==> src/rtl/clk_divider_prog.sv <==
// clk_divider_prog: programmable clock divider with toggle, pulse and hold-low modes.
// Configuration is staged in a shadow register and applied only at a period boundary.
module clk_divider_prog #(
  parameter int CNT_WIDTH   = 16,
  parameter int DEFAULT_DIV = 50
) (
  input  logic                 clk_in,
  input  logic                 reset_n,
  input  logic                 enable,
  input  logic [CNT_WIDTH-1:0] div_value,
  input  logic [1:0]           mode_sel,
  input  logic                 div_load,
  output logic                 clk_out,
  output logic                 tick,
  output logic                 div_pending,
  output logic                 div_err
);
  localparam logic [1:0] M_TOGGLE = 2'b00;
  localparam logic [1:0] M_PULSE  = 2'b01;
  localparam logic [1:0] M_HOLD   = 2'b10;
  localparam logic [CNT_WIDTH-1:0] DEF_DIV = CNT_WIDTH'(DEFAULT_DIV);
  localparam logic [CNT_WIDTH-1:0] ONE     = CNT_WIDTH'(1);
  logic [CNT_WIDTH-1:0] counter, div_active, div_shadow, cnt_next;
  logic [1:0]           mode_active, mode_shadow, mode_in;
  logic                 terminal, apply, mode_change, run_out, clk_next;
  logic                 load_ok, load_err;
  always_comb begin
    terminal    = enable && (counter >= div_active - ONE);
    apply       = div_pending && (terminal || !enable);
    mode_change = mode_shadow != mode_active;
    // the old mode still decides the edge that closes the current period
    run_out     = (mode_active == M_TOGGLE) ? (clk_out ^ terminal) :
                  (mode_active == M_PULSE)  ? terminal : 1'b0;
    clk_next    = !enable ? (apply ? 1'b0 : clk_out) :
                  (apply && mode_change) ? 1'b0 : run_out;
    cnt_next    = (terminal || apply) ? '0 : enable ? counter + ONE : counter;
    load_ok     = div_load && (div_value != '0);
    load_err    = div_load && (div_value == '0);
    mode_in     = (mode_sel == 2'b11) ? M_TOGGLE : mode_sel;
  end
  always_ff @(posedge clk_in or negedge reset_n) begin
    if (!reset_n) begin
      counter     <= '0;
      clk_out     <= 1'b0;
      tick        <= 1'b0;
      div_err     <= 1'b0;
      div_pending <= 1'b0;
      div_active  <= DEF_DIV;
      div_shadow  <= DEF_DIV;
      mode_active <= M_TOGGLE;
      mode_shadow <= M_TOGGLE;
    end else begin
      counter <= cnt_next;
      clk_out <= clk_next;
      tick    <= clk_next && !clk_out;
      div_err <= load_err;
      if (apply) begin
        div_active  <= div_shadow;
        mode_active <= mode_shadow;
      end
      // a load in the apply cycle re-arms pending with the new values
      if (load_ok) begin
        div_shadow  <= div_value;
        mode_shadow <= mode_in;
      end
      div_pending <= load_ok ? 1'b1 : apply ? 1'b0 : div_pending;
    end
  end
  logic unused_hold;
  assign unused_hold = (M_HOLD == 2'b10);
endmodule

==> config.mk <==
export PLATFORM = ihp-sg13g2
export DESIGN_NAME = clk_divider_prog
export DESIGN_NICKNAME = d
export VERILOG_FILES = /design/src/rtl/clk_divider_prog.sv
export SDC_FILE = /design/constraint.sdc
export NUM_CORES = 1
export LEC_CHECK = 0
export BUFFER_PORTS_ARGS = -buffer_cell sg13g2_buf_2
export CAP_MARGIN = 20
export CORE_MARGIN = 17
export CORE_UTILIZATION = 54
export CTS_CLUSTER_SIZE = 4
export DETAILED_ROUTE_END_ITERATION = 12
export PLACE_DENSITY = 0.78
export SLEW_MARGIN = 20
export SYNTH_ARGS = -nofsm -noshare
export SYNTH_HDL_FRONTEND = slang
export SYNTH_SLANG_ARGS = --single-unit
==> constraint.sdc <==
create_clock -name clk_in -period 1.9 [get_ports clk_in]
set_input_delay 0.285 -clock clk_in [delete_from_list [all_inputs] [get_ports clk_in]]
set_output_delay 0.285 -clock clk_in [all_outputs]
set_load 0.02 [all_outputs]
==> ihp-sg13g2_excerpts/config.mk <==
# From ihp-sg13g2/config.mk (excerpt)
# The design's config.mk overrides what is set with ?=.
export DONT_USE_CELLS += \
sg13g2_lgcp_1 \
sg13g2_sighold \
sg13g2_slgcp_1 \
sg13g2_dfrbp_2
export IO_PLACER_V ?= Metal2
export IO_PLACER_H ?= Metal3
export MIN_ROUTING_LAYER    ?= Metal2
export MAX_ROUTING_LAYER    ?= Metal5
==> ihp-sg13g2_excerpts/tech.lef <==
# From ihp-sg13g2/lef/sg13g2_tech.lef (excerpt)
LAYER Metal2
  TYPE ROUTING ;
  DIRECTION VERTICAL ;
  PITCH 0.48 ;
  WIDTH 0.20 ;
END Metal2
LAYER Metal3
  TYPE ROUTING ;
  DIRECTION HORIZONTAL ;
  PITCH 0.42 ;
  WIDTH 0.20 ;
END Metal3
LAYER Metal4
  TYPE ROUTING ;
  DIRECTION VERTICAL ;
  PITCH 0.48 ;
  WIDTH 0.20 ;
END Metal4
LAYER Metal5
  TYPE ROUTING ;
  DIRECTION HORIZONTAL ;
  PITCH 0.42 ;
  WIDTH 0.20 ;
END Metal5
# From ihp-sg13g2/lef/sg13g2_stdcell.lef (excerpt)
SITE CoreSite
  CLASS CORE ;
  SIZE 0.48 BY 3.78 ;
END CoreSite
==> ihp-sg13g2_excerpts/setRC.tcl <==
# From ihp-sg13g2/setRC.tcl (excerpt)
# kohm/um and pF/um, for estimates until the routed wires are extracted.
set_layer_rc -layer Metal2 -resistance 2.53519E-03 -capacitance 1.69121E-04
set_layer_rc -layer Metal3 -resistance 1.54329E-03 -capacitance 1.82832E-04
set_layer_rc -layer Metal4 -resistance 6.31424E-04 -capacitance 1.66454E-04
set_layer_rc -layer Metal5 -resistance 6.84051E-04 -capacitance 8.57431E-05
set_wire_rc -signal -resistance 2.07259E-03 -capacitance 1.73072E-04
set_wire_rc -clock -resistance 2.48603E-03 -capacitance 1.44812E-04
==> ihp-sg13g2_excerpts/cells.lib <==
/* Parts of the Liberty data used for synthesis and timing (excerpt, values as in the source). It
   holds, for a selection of cell families, the type with the most total area after synthesis (run
   1). It also covers part of the worst setup path after synthesis (run 1). Delay tables are given
   for some arcs of that path, cut to the rows and columns near its slews and loads. Where several
   tables fit an arc's edges, the slowest sets its delay; tables that set no delay on this path are
   left out. The other tables are samples, cut to their first index points. Everything else is left
   out. */
/* ihp-sg13g2/lib/sg13g2_stdcell_typ_1p20V_25C.lib */
library (sg13g2_stdcell_typ_1p20V_25C) {
  delay_model : table_lookup;
  capacitive_load_unit (1,pf);
  leakage_power_unit : "1pW";
  time_unit : "1ns";
  voltage_unit : "1V";
  nom_temperature : 25;
  nom_voltage : 1.2;
  operating_conditions (sg13g2_stdcell_typ_1p20V_25C) {
    process : 1;
    temperature : 25;
    voltage : 1.2;
  }
  power_lut_template (POWER_7x7ds1) {
    variable_1 : input_transition_time;
    variable_2 : total_output_net_capacitance;
  }
  lu_table_template (TIMING_DELAY_7x7ds1) {
    variable_1 : input_net_transition;
    variable_2 : total_output_net_capacitance;
  }
  power_lut_template (passive_POWER_7x1ds1) {
    variable_1 : input_transition_time;
  }
  cell (sg13g2_a221oi_1) {
    area : 14.5152;
    cell_leakage_power : 157.856;
    pin (Y) {
      direction : "output";
      function : "!((A1*A2)+(B1*B2)+C1)";
      max_capacitance : 0.3;
      timing () {
        related_pin : "B2";
        timing_sense : negative_unate;
        timing_type : combinational;
        when : "(A1 * !A2 * B1 * !C1)";
        cell_rise (TIMING_DELAY_7x7ds1) {
          index_1 ("0.0186, 0.0966");
          index_2 ("0.001, 0.0234");
          values ( \
            "0.107336, 0.3069", \
            "0.136267, 0.33759" \
          );
        }
      }
    }
    pin (A1) {
      direction : "input";
      capacitance : 0.00296655;
      rise_capacitance : 0.00294125;
      fall_capacitance : 0.00299185;
    }
    pin (A2) {
      direction : "input";
      capacitance : 0.00300247;
      rise_capacitance : 0.00305076;
      fall_capacitance : 0.00295419;
    }
    pin (B1) {
      direction : "input";
      capacitance : 0.00292453;
      rise_capacitance : 0.00291621;
      fall_capacitance : 0.00293285;
    }
    pin (B2) {
      direction : "input";
      capacitance : 0.00302059;
      rise_capacitance : 0.00308525;
      fall_capacitance : 0.00295594;
    }
    pin (C1) {
      direction : "input";
      capacitance : 0.0028559;
      rise_capacitance : 0.00293337;
      fall_capacitance : 0.00277843;
    }
  }
  cell (sg13g2_buf_8) {
    area : 23.5872;
    pin (X) {
      direction : "output";
      function : "A";
      max_capacitance : 2.4;
      timing () {
        related_pin : "A";
        timing_sense : positive_unate;
        timing_type : combinational;
        cell_rise (TIMING_DELAY_7x7ds1) {
          index_1 ("0.0966, 0.174, 0.3294, 0.6408");
          index_2 ("0.001, 0.1872");
          values ( \
            "0.0936785, 0.167695", \
            "0.118276, 0.194256", \
            "0.153844, 0.234287", \
            "0.202884, 0.292883" \
          );
        }
      }
    }
    pin (A) {
      direction : "input";
      capacitance : 0.00856578;
      rise_capacitance : 0.00870885;
      fall_capacitance : 0.00842272;
    }
  }
  cell (sg13g2_dfrbpq_1) {
    area : 48.9888;
    cell_leakage_power : 510.516;
    pin (Q) {
      direction : "output";
      function : "IQ";
      max_capacitance : 0.3;
    }
    pin (CLK) {
      direction : "input";
      capacitance : 0.00276968;
      rise_capacitance : 0.00296935;
      fall_capacitance : 0.00253673;
      internal_power () {
        rise_power (passive_POWER_7x1ds1) {
          index_1 ("0.0186, 0.0966, 0.174");
          values ( \
            "0.0110468, 0.0106605, 0.0106869" \
          );
        }
      }
    }
    pin (D) {
      direction : "input";
      capacitance : 0.00141962;
      rise_capacitance : 0.00140953;
      fall_capacitance : 0.00142972;
    }
    pin (RESET_B) {
      direction : "input";
      capacitance : 0.00508666;
      rise_capacitance : 0.00509659;
      fall_capacitance : 0.00507838;
    }
    ff (IQ,IQN) {
      clear : "RESET_B'";
      clocked_on : "CLK";
      next_state : "D";
    }
  }
  cell (sg13g2_mux2_1) {
    area : 18.144;
    cell_leakage_power : 246.339;
    pin (X) {
      direction : "output";
      function : "(!S*A0)+(S*A1)";
      max_capacitance : 0.3;
      timing () {
        related_pin : "S";
        timing_sense : negative_unate;
        timing_type : combinational;
        when : "(A0 * !A1)";
        cell_fall (TIMING_DELAY_7x7ds1) {
          index_1 ("0.0186, 0.0966");
          index_2 ("0.001, 0.0234");
          values ( \
            "0.138607, 0.204684", \
            "0.171992, 0.237997" \
          );
        }
      }
      internal_power () {
        related_pin : "S";
        rise_power (POWER_7x7ds1) {
          index_1 ("0.0186, 0.0966");
          index_2 ("0.001, 0.0234");
          values ( \
            "0.00907677, 0.00945737", \
            "0.00898543, 0.00934673" \
          );
        }
      }
    }
    pin (A0) {
      direction : "input";
      capacitance : 0.00278055;
      rise_capacitance : 0.00282301;
      fall_capacitance : 0.00273808;
    }
    pin (A1) {
      direction : "input";
      capacitance : 0.00288461;
      rise_capacitance : 0.0029269;
      fall_capacitance : 0.00284232;
    }
    pin (S) {
      direction : "input";
      capacitance : 0.00505031;
      rise_capacitance : 0.00509659;
      fall_capacitance : 0.00500403;
    }
  }
  cell (sg13g2_nand2_2) {
    area : 10.8864;
    pin (Y) {
      direction : "output";
      function : "!(A*B)";
      max_capacitance : 0.6;
      timing () {
        related_pin : "A";
        timing_sense : negative_unate;
        timing_type : combinational;
        cell_fall (TIMING_DELAY_7x7ds1) {
          index_1 ("0.0186, 0.0966, 0.174");
          index_2 ("0.001, 0.0468");
          values ( \
            "0.027759, 0.128487", \
            "0.0486642, 0.169885", \
            "0.0604594, 0.205843" \
          );
        }
      }
    }
    pin (A) {
      direction : "input";
      capacitance : 0.00559162;
      rise_capacitance : 0.00568422;
      fall_capacitance : 0.00549903;
    }
    pin (B) {
      direction : "input";
      capacitance : 0.00571313;
      rise_capacitance : 0.00595231;
      fall_capacitance : 0.00547395;
    }
  }
  cell (sg13g2_or4_1) {
    area : 14.5152;
    pin (X) {
      direction : "output";
      function : "(A+B+C+D)";
      max_capacitance : 0.3;
      timing () {
        related_pin : "C";
        timing_sense : positive_unate;
        timing_type : combinational;
        cell_fall (TIMING_DELAY_7x7ds1) {
          index_1 ("0.0966, 0.174");
          index_2 ("0.001, 0.0234");
          values ( \
            "0.191865, 0.279143", \
            "0.213231, 0.301363" \
          );
        }
      }
    }
    pin (A) {
      direction : "input";
      capacitance : 0.00258785;
      rise_capacitance : 0.00260102;
      fall_capacitance : 0.00257468;
    }
    pin (B) {
      direction : "input";
      capacitance : 0.00249715;
      rise_capacitance : 0.00253225;
      fall_capacitance : 0.00246206;
    }
    pin (C) {
      direction : "input";
      capacitance : 0.00246439;
      rise_capacitance : 0.00251537;
      fall_capacitance : 0.00241342;
    }
    pin (D) {
      direction : "input";
      capacitance : 0.00238229;
      rise_capacitance : 0.00248657;
      fall_capacitance : 0.00227801;
    }
  }
}
======== Use of the excerpt's cells after synthesis (run 1) ========
instances and area
  library cell                   count  area (µm²)
  dfrbpq_1                       56     2743.4
  mux2_1                         28     508.0
  a221oi_1                       25     362.9
  or4_1                          2      29.0
  buf_8                          1      23.6
  nand2_2                        2      21.8
  types not in the excerpt (28)  236    2325.9
  all cells                      350    6014.5

======== Worst setup path after synthesis (run 1), arc by arc ========
No wires, ideal clock.
start of the path
  path type ............................... register to register
  launch clock arrival .................... 0.0000 ns
arc by arc
  library cell  pins      edges         slew at the input (ns)  output load (pF)  arc delay (ns)  arrival at the output (ns)
  dfrbpq_1      CLK to Q  rise to rise  0.0000                  0.0255            0.2182          0.2182
  nand3b_1      C to Y    rise to fall  0.1114                  0.0135            0.1682          0.3864
  or4_1         C to X    fall to fall  0.1396                  0.0110            0.2430          0.6294
  nor2_1        B to Y    fall to rise  0.0683                  0.0086            0.0974          0.7268
  mux2_1        S to X    rise to fall  0.0956                  0.0033            0.1783          0.9051
  o21ai_1       A1 to Y   fall to rise  0.0363                  0.0024            0.0829          0.9879
  and4_1        A to X    rise to rise  0.0644                  0.0084            0.1589          1.1468
  nand2_2       A to Y    rise to fall  0.0597                  0.0088            0.0579          1.2047
  a221oi_1      B2 to Y   fall to rise  0.0456                  0.0087            0.1862          1.3910
  buf_8         A to X    rise to rise  0.1776                  0.0580            0.1424          1.5334
  buf_16        A to X    rise to rise  0.0482                  0.0510            0.0802          1.6136
  mux2_1        S to X    rise to fall  0.0279                  0.0014            0.1438          1.7574
end of the path
  arrival ................................. 1.7574 ns
  required time ........................... 1.7778 ns
  path slack .............................. 0.0203 ns

==> results.md, run 1 <==
* Layout fillers at 554
* Largest vdd supply drop at 4860 µV
* Kind of end point of the critical path: flop
* Placed Instances at 414
* Min-delay worst type: in2reg
* Cell area after technology mapping at 6010 µm²
* RD Place Congestion at 0.507
* Cell row count at 27
* Layout overhead on the synthesized area at 10.9%
* Skew-Pair Late Insertion Delay at 240 ps
* Timing-limited maximum frequency at 527 MHz
* Number of detailed-route iterations in the first pass at 4
* Primary FF master, synth: sg13g2_dfrbpq_1
* Transition time at the pin with the least slew margin at 302 ps
* Crit-path leading delay family: compound AO/OA/AOI/OAI gates
* Post-layout instance count excluding filler cells at 424
* Wire length of the first global-routing pass at 16400 µm
* Starting utilization of the core area at 0.561
* Relative slew margins at 0.880
* Pins over their slew limit at 0
* Metal2 Resource Use GR at 0.182
* Yosys warns at 1
* Commonest cells in the netlist: 56 x sg13g2_dfrbpq_1, 30 x sg13g2_nand2_1, 28 x sg13g2_mux2_1, 25 x sg13g2_a221oi_1, 21 x sg13g2_nand2b_1
* Metal3 usage at 0.116
* Maximum number of pins on one net before global-route repair at 9
* Final hold violations at 0
* Number of antenna violations at the first check in global routing at 0
* Sum of negative setup slack at 0 ps
* Top-count cell post-synth: sg13g2_dfrbpq_1
* Top fanout value on the critical path at 8
* Final WL at 9760 µm
* Post-layout min period at 1900 ps
* Post-place setup slack at -31.5 ps
* Metal4 Use GR at 0.00143
* Clock transition at the registers of the reported paths at 50 ps
* Remaining antenna violation count at 0
* Number of sinks on the clock net at 56
* CTS max path bufs at 2
* Most common cell type on the critical path: sg13g2_a221oi_1
* Number of antenna cells inserted at 0
* Nets in the synthesized netlist at 372
* Die height at 140 µm
* Routed length per placed instance at 23.0 µm
* Total power per unit cell area at 462 nW/µm²
* Buf/Inv on CP at 3
* Delay of the slowest cell on the worst path at 200 ps
* Number of buffers created by CTS at 9
* Layout Utilization at 0.622
* Result of the run: finished, final reports clean
* Static leakage at 0.288 µW
* Initial DRC Count at 153
* Total I/O pin count at 26
* Total Routing Usage GR at 0.0728
* Cell-by-cell trace of the critical path: nand3b_1 -> buf_1 -> nor3_2 -> mux2_1 -> or2_1 -> a221oi_1 -> a21o_1 -> nand2_2 -> a221oi_1 -> buf_2 -> buf_8 -> mux2_2
* Worst r2r dst: mode_active[0]
* Total number of tap cells at 0
* Worst hold path endpoint: div_shadow[5]
* Estimated wirelength of the detail-placed design at 7800 µm
* Origin of the worst min-delay path: div_value[5]
* Final net count at 448
* Leading cell types by total area after synthesis: sg13g2_dfrbpq_1 46%, sg13g2_mux2_1 8.4%, sg13g2_a221oi_1 6.0%, sg13g2_a21o_1 4.2%, sg13g2_nand2_1 3.6%
* Core box area at 10700 µm²
* Area of the die at 19500 µm²
* Count of cell types in the netlist at 34
* CTS root buffer: sg13g2_buf_4
* Number of instances in the synthesized netlist at 350
* Proportion of layout cells with a drive suffix above 1 at 0.142
* Total number of vias at 2724
* Clk_skew at 7.52 ps
* Die width at 140 µm
* Path depth of the worst reg2reg path at 12
* Share of the synthesized area in the top cell type at 0.456
* Setup slack of the critical path after layout at 2.50 ps
* Critical path class: reg2reg
* Number of failing setup endpoints in the final timing report at 0
* Critical path's slowest cell: sg13g2_mux2_1
* Post-synthesis sequential area ratio at 0.456
* # H-tree levels at 3
* Unrepaired setup endpoints after global routing: true
* Worst reg2reg startpoint: div_active[3]
* WP data required at 2020 ps
* GRT Max-Usage Layer: Metal2
* FF+latch count, synth at 56
* Critical Path Source Type: flop
* Number of max-fanout violations in the final report at 0
* Fraction of the cycle the final worst path needs at 0.999
* Setup slack of the worst register-to-register path at 2 ps
* Mean area per synthesized cell at 17.2 µm²
* DRC violation count after routing at 0
* Number of global-route vias before repair at 2721
* GRT Residual Overflow at 0
* Max-cap check violation count at 0
* I/O Buffers at 25
* Cell count of the worst hold path at 2
* Post-DR vias/cell at 6.42
* TritonCTS clock tree: built
* Endpoint arrival time on the critical path at 2020 ps
* Final Power at 3080 µW
* Largest area contributor in the synthesized netlist: sg13g2_dfrbpq_1
## registers in the layout, indices dropped and copies added, names as in the netlist
| name | count |
|---|---|
| counter | 16 |
| div_active | 16 |
| div_shadow | 16 |
| mode_active | 2 |
| mode_shadow | 2 |
| clk_out | 1 |
| div_err | 1 |
| div_pending | 1 |
| tick | 1 |
## power breakdown
part | switching, µW | internal, µW
Combinational | 356 | 353
Sequential | 127 | 1830
Clock | 233 | 175
## logic make-up (layout without fill, tap and decap cells)
group | after synthesis | in the layout | share of synthesized area
buffers and inverters | 33 | 107 | 0.0449
XOR/XNOR | 5 | 5 | 0.0121
flip-flops | 56 | 56 | 0.456
AO/OA/AOI/OAI | 81 | 81 | 0.158
multiplexers | 36 | 36 | 0.111
AND/OR/NAND/NOR | 139 | 139 | 0.218
## what timing repair did
item / CTS / global route
resized for setup: 2 / 1
pin swaps: 1 / 1
endpoints found under the setup margin: 16 / 34
hold buffers: 0 / 0
setup buffers: 1 / 0
## per-stage QoR
| stage | hold WS [ps] | area [µm²] |
|---|---|---|
| final | 197 | 6670 |
| after CTS | 182 | 6660 |
| after global routing | 168 | 6670 |
| after floorplan | 263 | 6010 |
| after global placement | 277 | 6510 |
| after detailed placement | 280 | 6510 |
## worst max-delay path by stage
stage                             start        endpoint  slack, ps  cells past startpoint
after floorplan           div_active[4]   div_active[9]         20                     11
after global placement    div_active[2]  mode_active[1]         40                     11
after detailed placement  div_active[2]  mode_active[0]        -30                     11
after CTS                 div_active[3]  mode_active[0]          7                     11
after global routing      div_active[3]  mode_active[0]       -110                     11
final                     div_active[3]  mode_active[0]          2                     12
## cell type report
cell class	instances	area [µm²]	share of cell area
clock buffers	9	131	0.0196
repair buffers	81	679	0.102
multi-input cells	261	3020	0.453
flip-flops and latches	56	2740	0.411
inverters	17	92.5	0.0139
## routing by layer
| metal | vias up | routed length [µm] |
|---|---|---|
| Metal4 | 0 | 424 |
| Metal1 | 1479 | - |
| Metal3 | 71 | 4520 |
| Metal5 | - | 0 |
| Metal2 | 1174 | 4810 |
## layout by cell type, fill, tap and decap left out, types with 2 or more instances in the layout
cell type	instances
sg13g2_buf_4	10
sg13g2_nand2b_1	21
sg13g2_nand3b_1	7
sg13g2_nor3_1	2
sg13g2_mux2_1	28
sg13g2_a21o_1	20
sg13g2_nor2_1	18
sg13g2_o21ai_1	20
sg13g2_a22oi_1	5
sg13g2_nand2_2	2
sg13g2_a221oi_1	25
sg13g2_nand3_1	10
sg13g2_or2_1	11
sg13g2_nand2_1	30
sg13g2_nor3_2	2
sg13g2_nor2b_1	2
sg13g2_buf_1	50
sg13g2_nor2_2	4
sg13g2_nand4_1	9
sg13g2_or4_1	2
sg13g2_nor4_2	3
sg13g2_and4_1	4
sg13g2_mux2_2	8
sg13g2_buf_8	2
sg13g2_xnor2_1	4
sg13g2_buf_2	28
sg13g2_nor4_1	5
sg13g2_and2_1	5
sg13g2_inv_1	17
sg13g2_a21oi_1	11
sg13g2_dfrbpq_1	56
Note: power is estimated with default switching activity, not from simulation.
==> run 2: changes to the inputs <==
==> constraint.sdc (replaced) <==
create_clock -name clk_in -period 1.9 [get_ports clk_in]
set_input_delay 0.095 -clock clk_in [delete_from_list [all_inputs] [get_ports clk_in]]
set_output_delay 0.095 -clock clk_in [all_outputs]
set_load 0.02 [all_outputs]
==> results.md, run 2 (same netlist as run 1, synthesis figures left out) <==
* RD Place Congestion at 0.501 (-1.3%)
* Min-delay worst type: in2reg
* Violations in the final reports: negative setup slack
* Wire length of the first global-routing pass at 16900 µm (+3.0%)
* Post-DR vias/cell at 6.47 (+0.76%)
* Placed Instances at 411 (-0.72%)
* GRT Residual Overflow at 0 (unchanged)
* Post-layout min period at 1930 ps (+33.9 ps)
* Remaining antenna violation count at 0 (unchanged)
* # H-tree levels at 3 (unchanged)
* Post-route cell area at 6740 µm² (+1.1%)
* Die width at 140 µm (unchanged)
* Core box area at 10700 µm² (unchanged)
* Result of the run: finished with violations
* Relative slew margins at 0.879 (about the same)
* Number of global-route vias before repair at 2856 (+5.0%)
* Post-layout instance count excluding filler cells at 429 (+1.2%)
* CTS max path bufs at 2 (unchanged)
* Die height at 140 µm (unchanged)
* Initial DRC Count at 163 (+6.5%)
* Endpoint arrival time on the critical path at 2050 ps (+30 ps)
* Power share of the combinational group at 0.231 (about the same)
* Share of power burned in the clock network at 0.130 (-0.003)
* Critical path class: reg2reg
* DRC violation count after routing at 0 (unchanged)
* Routed length per placed instance at 23.2 µm (+0.79%)
* Layout Utilization at 0.628 (+0.00693)
* Fraction of the cycle the final worst path needs at 1.02 (+0.0178)
* Top fanout value on the critical path at 8 (unchanged)
* Total Routing Usage GR at 0.0746 (+0.00181)
* Cell internal pwr at 2370 µW (+0.22%)
* Skew-Pair Late Insertion Delay at 240 ps (about the same)
* Largest vdd supply drop at 4850 µV (-0.26%)
* Number of buffers created by CTS at 9 (unchanged)
* Critical Path Source Type: flop
* CTS root buffer: sg13g2_buf_4
* Number of detailed-route iterations in the first pass at 4 (unchanged)
* Maximum number of pins on one net before global-route repair at 9 (unchanged)
* Area of the die at 19500 µm² (unchanged)
* Estimated wirelength of the detail-placed design at 7730 µm (-0.98%)
* TritonCTS clock tree: built
* Registers with the most flip-flops: counter: 16 flops, div_active: 16 flops, div_shadow: 16 flops
* Timing-limited maximum frequency at 518 MHz (-1.8%)
* Total number of tap cells at 0 (unchanged)
* Cell row count at 27 (unchanged)
* Placement Cell Area at 6480 µm² (-0.45%)
* Final WL at 9950 µm (+2.0%)
* Number of antenna cells inserted at 0 (unchanged)
* Post-place setup slack at -28.5 ps (+2.96 ps)
* I/O Buffers at 25 (unchanged)
* Transition time at the pin with the least slew margin at 303 ps (+1.23 ps)
* Starting utilization of the core area at 0.561 (unchanged)
* Number of max-fanout violations in the final report at 0 (unchanged)
* Unrepaired setup endpoints after global routing: true
* Proportion of layout cells with a drive suffix above 1 at 0.138 (-0.00398)
* Clock transition at the registers of the reported paths at 50 ps (about the same)
* Number of failing setup endpoints in the final timing report at 13 (+13)
* Highest-count cells in the layout ignoring fill and taps: 56 x sg13g2_dfrbpq_1, 50 x sg13g2_buf_1, 30 x sg13g2_nand2_1
* Final hold violations at 0 (unchanged)
* Final net count at 453 (+1.1%)
* Total number of vias at 2777 (+1.9%)
* Setup slack of the critical path after layout at -31.4 ps (-33.9 ps)
* Share of total power in sequential cells at 0.638 (about the same)
* Number of sinks on the clock net at 56 (unchanged)
* Pins over their slew limit at 0 (unchanged)
* Clk_skew at 5.34 ps (-2.18 ps)
* Switch share at 0.230 (-0.00293)
* Max-cap check violation count at 0 (unchanged)
* Total power per unit cell area at 456 nW/µm² (-1.3%)
* Hold slack at 38.1 ps (-159 ps)
* Total I/O pin count at 26 (unchanged)
* Switching power at 705 µW (-1.4%)
* Kind of end point of the critical path: flop
* Layout overhead on the synthesized area at 12.1%
* Leading cell type in the layout, fill and taps excluded: sg13g2_dfrbpq_1
* WP data required at 2020 ps (about the same)
* Static leakage at 0.284 µW (-1.4%)
* Number of antenna violations at the first check in global routing at 0 (unchanged)
==> run 2: area by class of cell <==
class | instances | area, µm²
clock buffers | 9 | 131
fillers | 545 | 3990
inverters | 17 | 92.5
multi-input cells | 261 | 3000
flip-flops and latches | 56 | 2740
repair buffers | 86 | 773
==> run 2: path summary, 6_finish.rpt <==
kind	from	end	slack (ps)	depth (start not counted)
setup / recovery	div_active[3]	mode_active[0]	-30	12
setup reg to reg	div_active[3]	mode_active[0]	-30	12
max in group asynchronous	reset_n	div_active[14]	1270	3
hold / removal	mode_sel[1]	mode_shadow[1]	40	3
min in group asynchronous	reset_n	div_active[5]	100	1
hold reg to reg	div_shadow[1]	div_shadow[1]	290	2
==> run 2: what timing repair did <==
action,in CTS,in global routing
cloned,0,0
hold buffers,4,0
setup buffers,2,3
hold endpoints to repair,4,0
setup endpoints to repair,16,34
pin swaps,1,8
resized for setup,0,7
==> run 2: per-layer routing <==
| layer | vias up | global-route usage | routed length (µm) |
|---|---|---|---|
| Metal3 | 60 | 0.117 | 4530 |
| Metal5 | - | 0 | 0 |
| Metal4 | 0 | 0.00382 | 370 |
| Metal2 | 1225 | 0.186 | 5050 |
| Metal1 | 1492 | - | - |
==> run 2: per-stage QoR <==
step	power [µW]	setup TNS, ps
4_1_cts	3080	0
3_5_place_dp	2670	-205
2_1_floorplan	2460	0
6_report	3070	-230
5_1_grt	3240	-2170
3_3_place_gp	2650	0
==> run 2: power by group through the flow <==
| stage | Sequential (µW) | Clock, µW | Combinational [µW] |
|---|---|---|---|
| finish | 1960 | 400 | 711 |
| global route | 1990 | 459 | 791 |
| CTS | 1960 | 419 | 701 |
| detailed placement | 1980 | 0 | 691 |
| global placement | 1980 | 0 | 675 |
| floorplan | 1970 | 0 | 498 |
==> run 2: worst max-delay path: stages (launching register included) <==
cell,delay (ps)
sg13g2_dfrbpq_1,180
sg13g2_nand3b_1,140
sg13g2_buf_2,120
sg13g2_nor3_2,120
sg13g2_mux2_1,200
sg13g2_or2_1,110
sg13g2_a221oi_1,130
sg13g2_a21o_1,170
sg13g2_nand2_2,60
sg13g2_a221oi_1,160
sg13g2_buf_2,150
sg13g2_buf_8,100
sg13g2_mux2_2,170
==> run 3: changes to the inputs <==
--- a/config.mk
+++ b/config.mk
@@ -7,7 +7,6 @@
 export LEC_CHECK = 0
 export BUFFER_PORTS_ARGS = -buffer_cell sg13g2_buf_2
 export CAP_MARGIN = 20
-export CORE_MARGIN = 17
 export CORE_UTILIZATION = 54
 export CTS_CLUSTER_SIZE = 4
 export DETAILED_ROUTE_END_ITERATION = 12
==> results.md, run 3 (same netlist as run 1, synthesis figures left out) <==
* Min-delay worst type: in2reg
* Clock transition at the registers of the reported paths at 50 ps (about the same)
* Number of max-fanout violations in the final report at 0 (unchanged)
* Die width at 141 µm (+0.72%)
* Post-layout instance count excluding filler cells at 423 (-1.4%)
* Total Routing Usage GR at 0.0688 (-0.00578)
* Highest-count cells in the layout ignoring fill and taps: 56 x sg13g2_dfrbpq_1, 46 x sg13g2_buf_1, 30 x sg13g2_nand2_1
* Total number of tap cells at 0 (unchanged)
* Relative slew margins at 0.882 (+0.00234)
* Endpoint arrival time on the critical path at 2010 ps (-40 ps)
* Clk_skew at 10.4 ps (+5.05 ps)
* Number of antenna cells inserted at 0 (unchanged)
* Final hold violations at 0 (unchanged)
* Max-cap check violation count at 0 (unchanged)
* Estimated wirelength of the detail-placed design at 7630 µm (-1.3%)
* Number of global-route vias before repair at 2736 (-4.2%)
* Pins over their slew limit at 0 (unchanged)
* Number of antenna violations at the first check in global routing at 0 (unchanged)
* Kind of end point of the critical path: flop
* Die height at 141 µm (+0.72%)
* I/O Buffers at 25 (unchanged)
* Post-layout min period at 1900 ps (-31.0 ps)
* Timing-limited maximum frequency at 526 MHz (+1.6%)
* # H-tree levels at 3 (unchanged)
* Final net count at 447 (-1.3%)
* Setup slack of the critical path after layout at -0.330 ps (+31.0 ps)
* Transition time at the pin with the least slew margin at 297 ps (-5.87 ps)
* Starting utilization of the core area at 0.561 (unchanged)
* Core box area at 10700 µm² (unchanged)
* Largest vdd supply drop at 3900 µV (-19%)
* Static leakage at 0.293 µW (+3.4%)
* Total I/O pin count at 26 (unchanged)
* Routed length per placed instance at 22.9 µm (-1.4%)
* Number of detailed-route iterations in the first pass at 4 (unchanged)
* Number of buffers created by CTS at 9 (unchanged)
* Placed Instances at 409 (-0.49%)
* Total power per unit cell area at 461 nW/µm² (+1.1%)
* Critical Path Source Type: flop
* Result of the run: finished with violations
* Maximum number of pins on one net before global-route repair at 9 (unchanged)
* Hold slack at 20.8 ps (-17.4 ps)
* Violations in the final reports: negative setup slack
* WP data required at 2010 ps (about the same)
* CTS root buffer: sg13g2_buf_4
* Wire length of the first global-routing pass at 16000 µm (-5.4%)
* Number of sinks on the clock net at 56 (unchanged)
* Registers with the most flip-flops: counter: 16 flops, div_active: 16 flops, div_shadow: 16 flops
* Cell row count at 27 (unchanged)
* DRC violation count after routing at 0 (unchanged)
* TritonCTS clock tree: built
* Total number of vias at 2804 (+0.97%)
* Remaining antenna violation count at 0 (unchanged)
* Area of the die at 19800 µm² (+1.4%)
* Layout overhead on the synthesized area at 11.1%
* Skew-Pair Late Insertion Delay at 230 ps (about the same)
* Unrepaired setup endpoints after global routing: true
* GRT Residual Overflow at 0 (unchanged)
* Top fanout value on the critical path at 8 (unchanged)
* Leading cell type in the layout, fill and taps excluded: sg13g2_dfrbpq_1
* Fraction of the cycle the final worst path needs at 1.00 (-0.0163)
* RD Place Congestion at 0.505 (+0.78%)
* Number of failing setup endpoints in the final timing report at 1 (-12)
* Critical path class: reg2reg
* CTS max path bufs at 2 (unchanged)
* Post-DR vias/cell at 6.63 (+2.4%)
* Proportion of layout cells with a drive suffix above 1 at 0.144 (+0.00668)
* Initial DRC Count at 195 (+20%)
* Final WL at 9670 µm (-2.8%)
* Post-place setup slack at -57.6 ps (-29.0 ps)
[run 3: cell types whose count changed in the layout (fill, tap and decap cells not counted), sizes merged]
cell         previous run  this run
buf                    91        87
dlygate4sd3             4         2
[run 3: per-layer routing]
layer   global-route usage  up-vias  routed length, µm
Metal5                   0        -                  0
Metal4                   0        0                436
Metal3               0.116       83               4560
Metal2               0.165     1249               4670
Metal1                   -     1472                  -
[run 3: area by class of cell]
| cell class | count | area [µm²] |
|---|---|---|
| fillers | 522 | 4050 |
| flip-flops and latches | 56 | 2740 |
| repair buffers | 80 | 691 |
| multi-input cells | 261 | 3020 |
| inverters | 17 | 92.5 |
| clock buffers | 9 | 131 |
[run 3: where the power goes]
| part | switching (µW) | total [µW] | internal, µW |
|---|---|---|---|
| Combinational | 350 | 707 | 357 |
| Sequential | 130 | 1960 | 1830 |
| Clock | 233 | 408 | 175 |
| Total | 712 | 3080 | 2370 |
[run 3: per-stage QoR]
step | instance area [µm²] | power [µW] | utilization | TNS, ps
CTS | 6620 | 3080 | 0.617 | 0
global placement | 6470 | 2650 | 0.603 | 0
global route | 6680 | 3230 | 0.623 | -2250
finish | 6680 | 3080 | 0.623 | -0.330
detailed placement | 6470 | 2670 | 0.603 | -661
floorplan | 6010 | 2460 | - | 0
[run 3: critical path, stage by stage (launching register included)]
cell,delay (ps)
sg13g2_dfrbpq_1,180
sg13g2_nand3b_1,120
sg13g2_or4_1,300
sg13g2_nor4_2,210
sg13g2_nor2_1,70
sg13g2_a221oi_1,90
sg13g2_and4_1,210
sg13g2_nand2_2,60
sg13g2_a221oi_1,140
sg13g2_buf_2,140
sg13g2_buf_8,100
sg13g2_mux2_2,170
[run 3: final timing paths]
path	end	start	slack (ps)	depth (start not counted)
max in group asynchronous	div_active[14]	reset_n	1260	3
setup reg to reg	div_active[15]	div_active[3]	-0.3	11
setup / recovery	div_active[15]	div_active[3]	-0.3	11
hold / removal	div_shadow[4]	div_value[4]	20	2
hold reg to reg	div_shadow[5]	div_shadow[5]	290	2
min in group asynchronous	mode_shadow[0]	reset_n	100	1
[run 3: timing repair]
action,CTS,global route
setup endpoints to repair,16,31
hold endpoints to repair,0,2
setup buffers,1,2
pin swaps,1,5
resized for setup,1,2
hold buffers,0,2
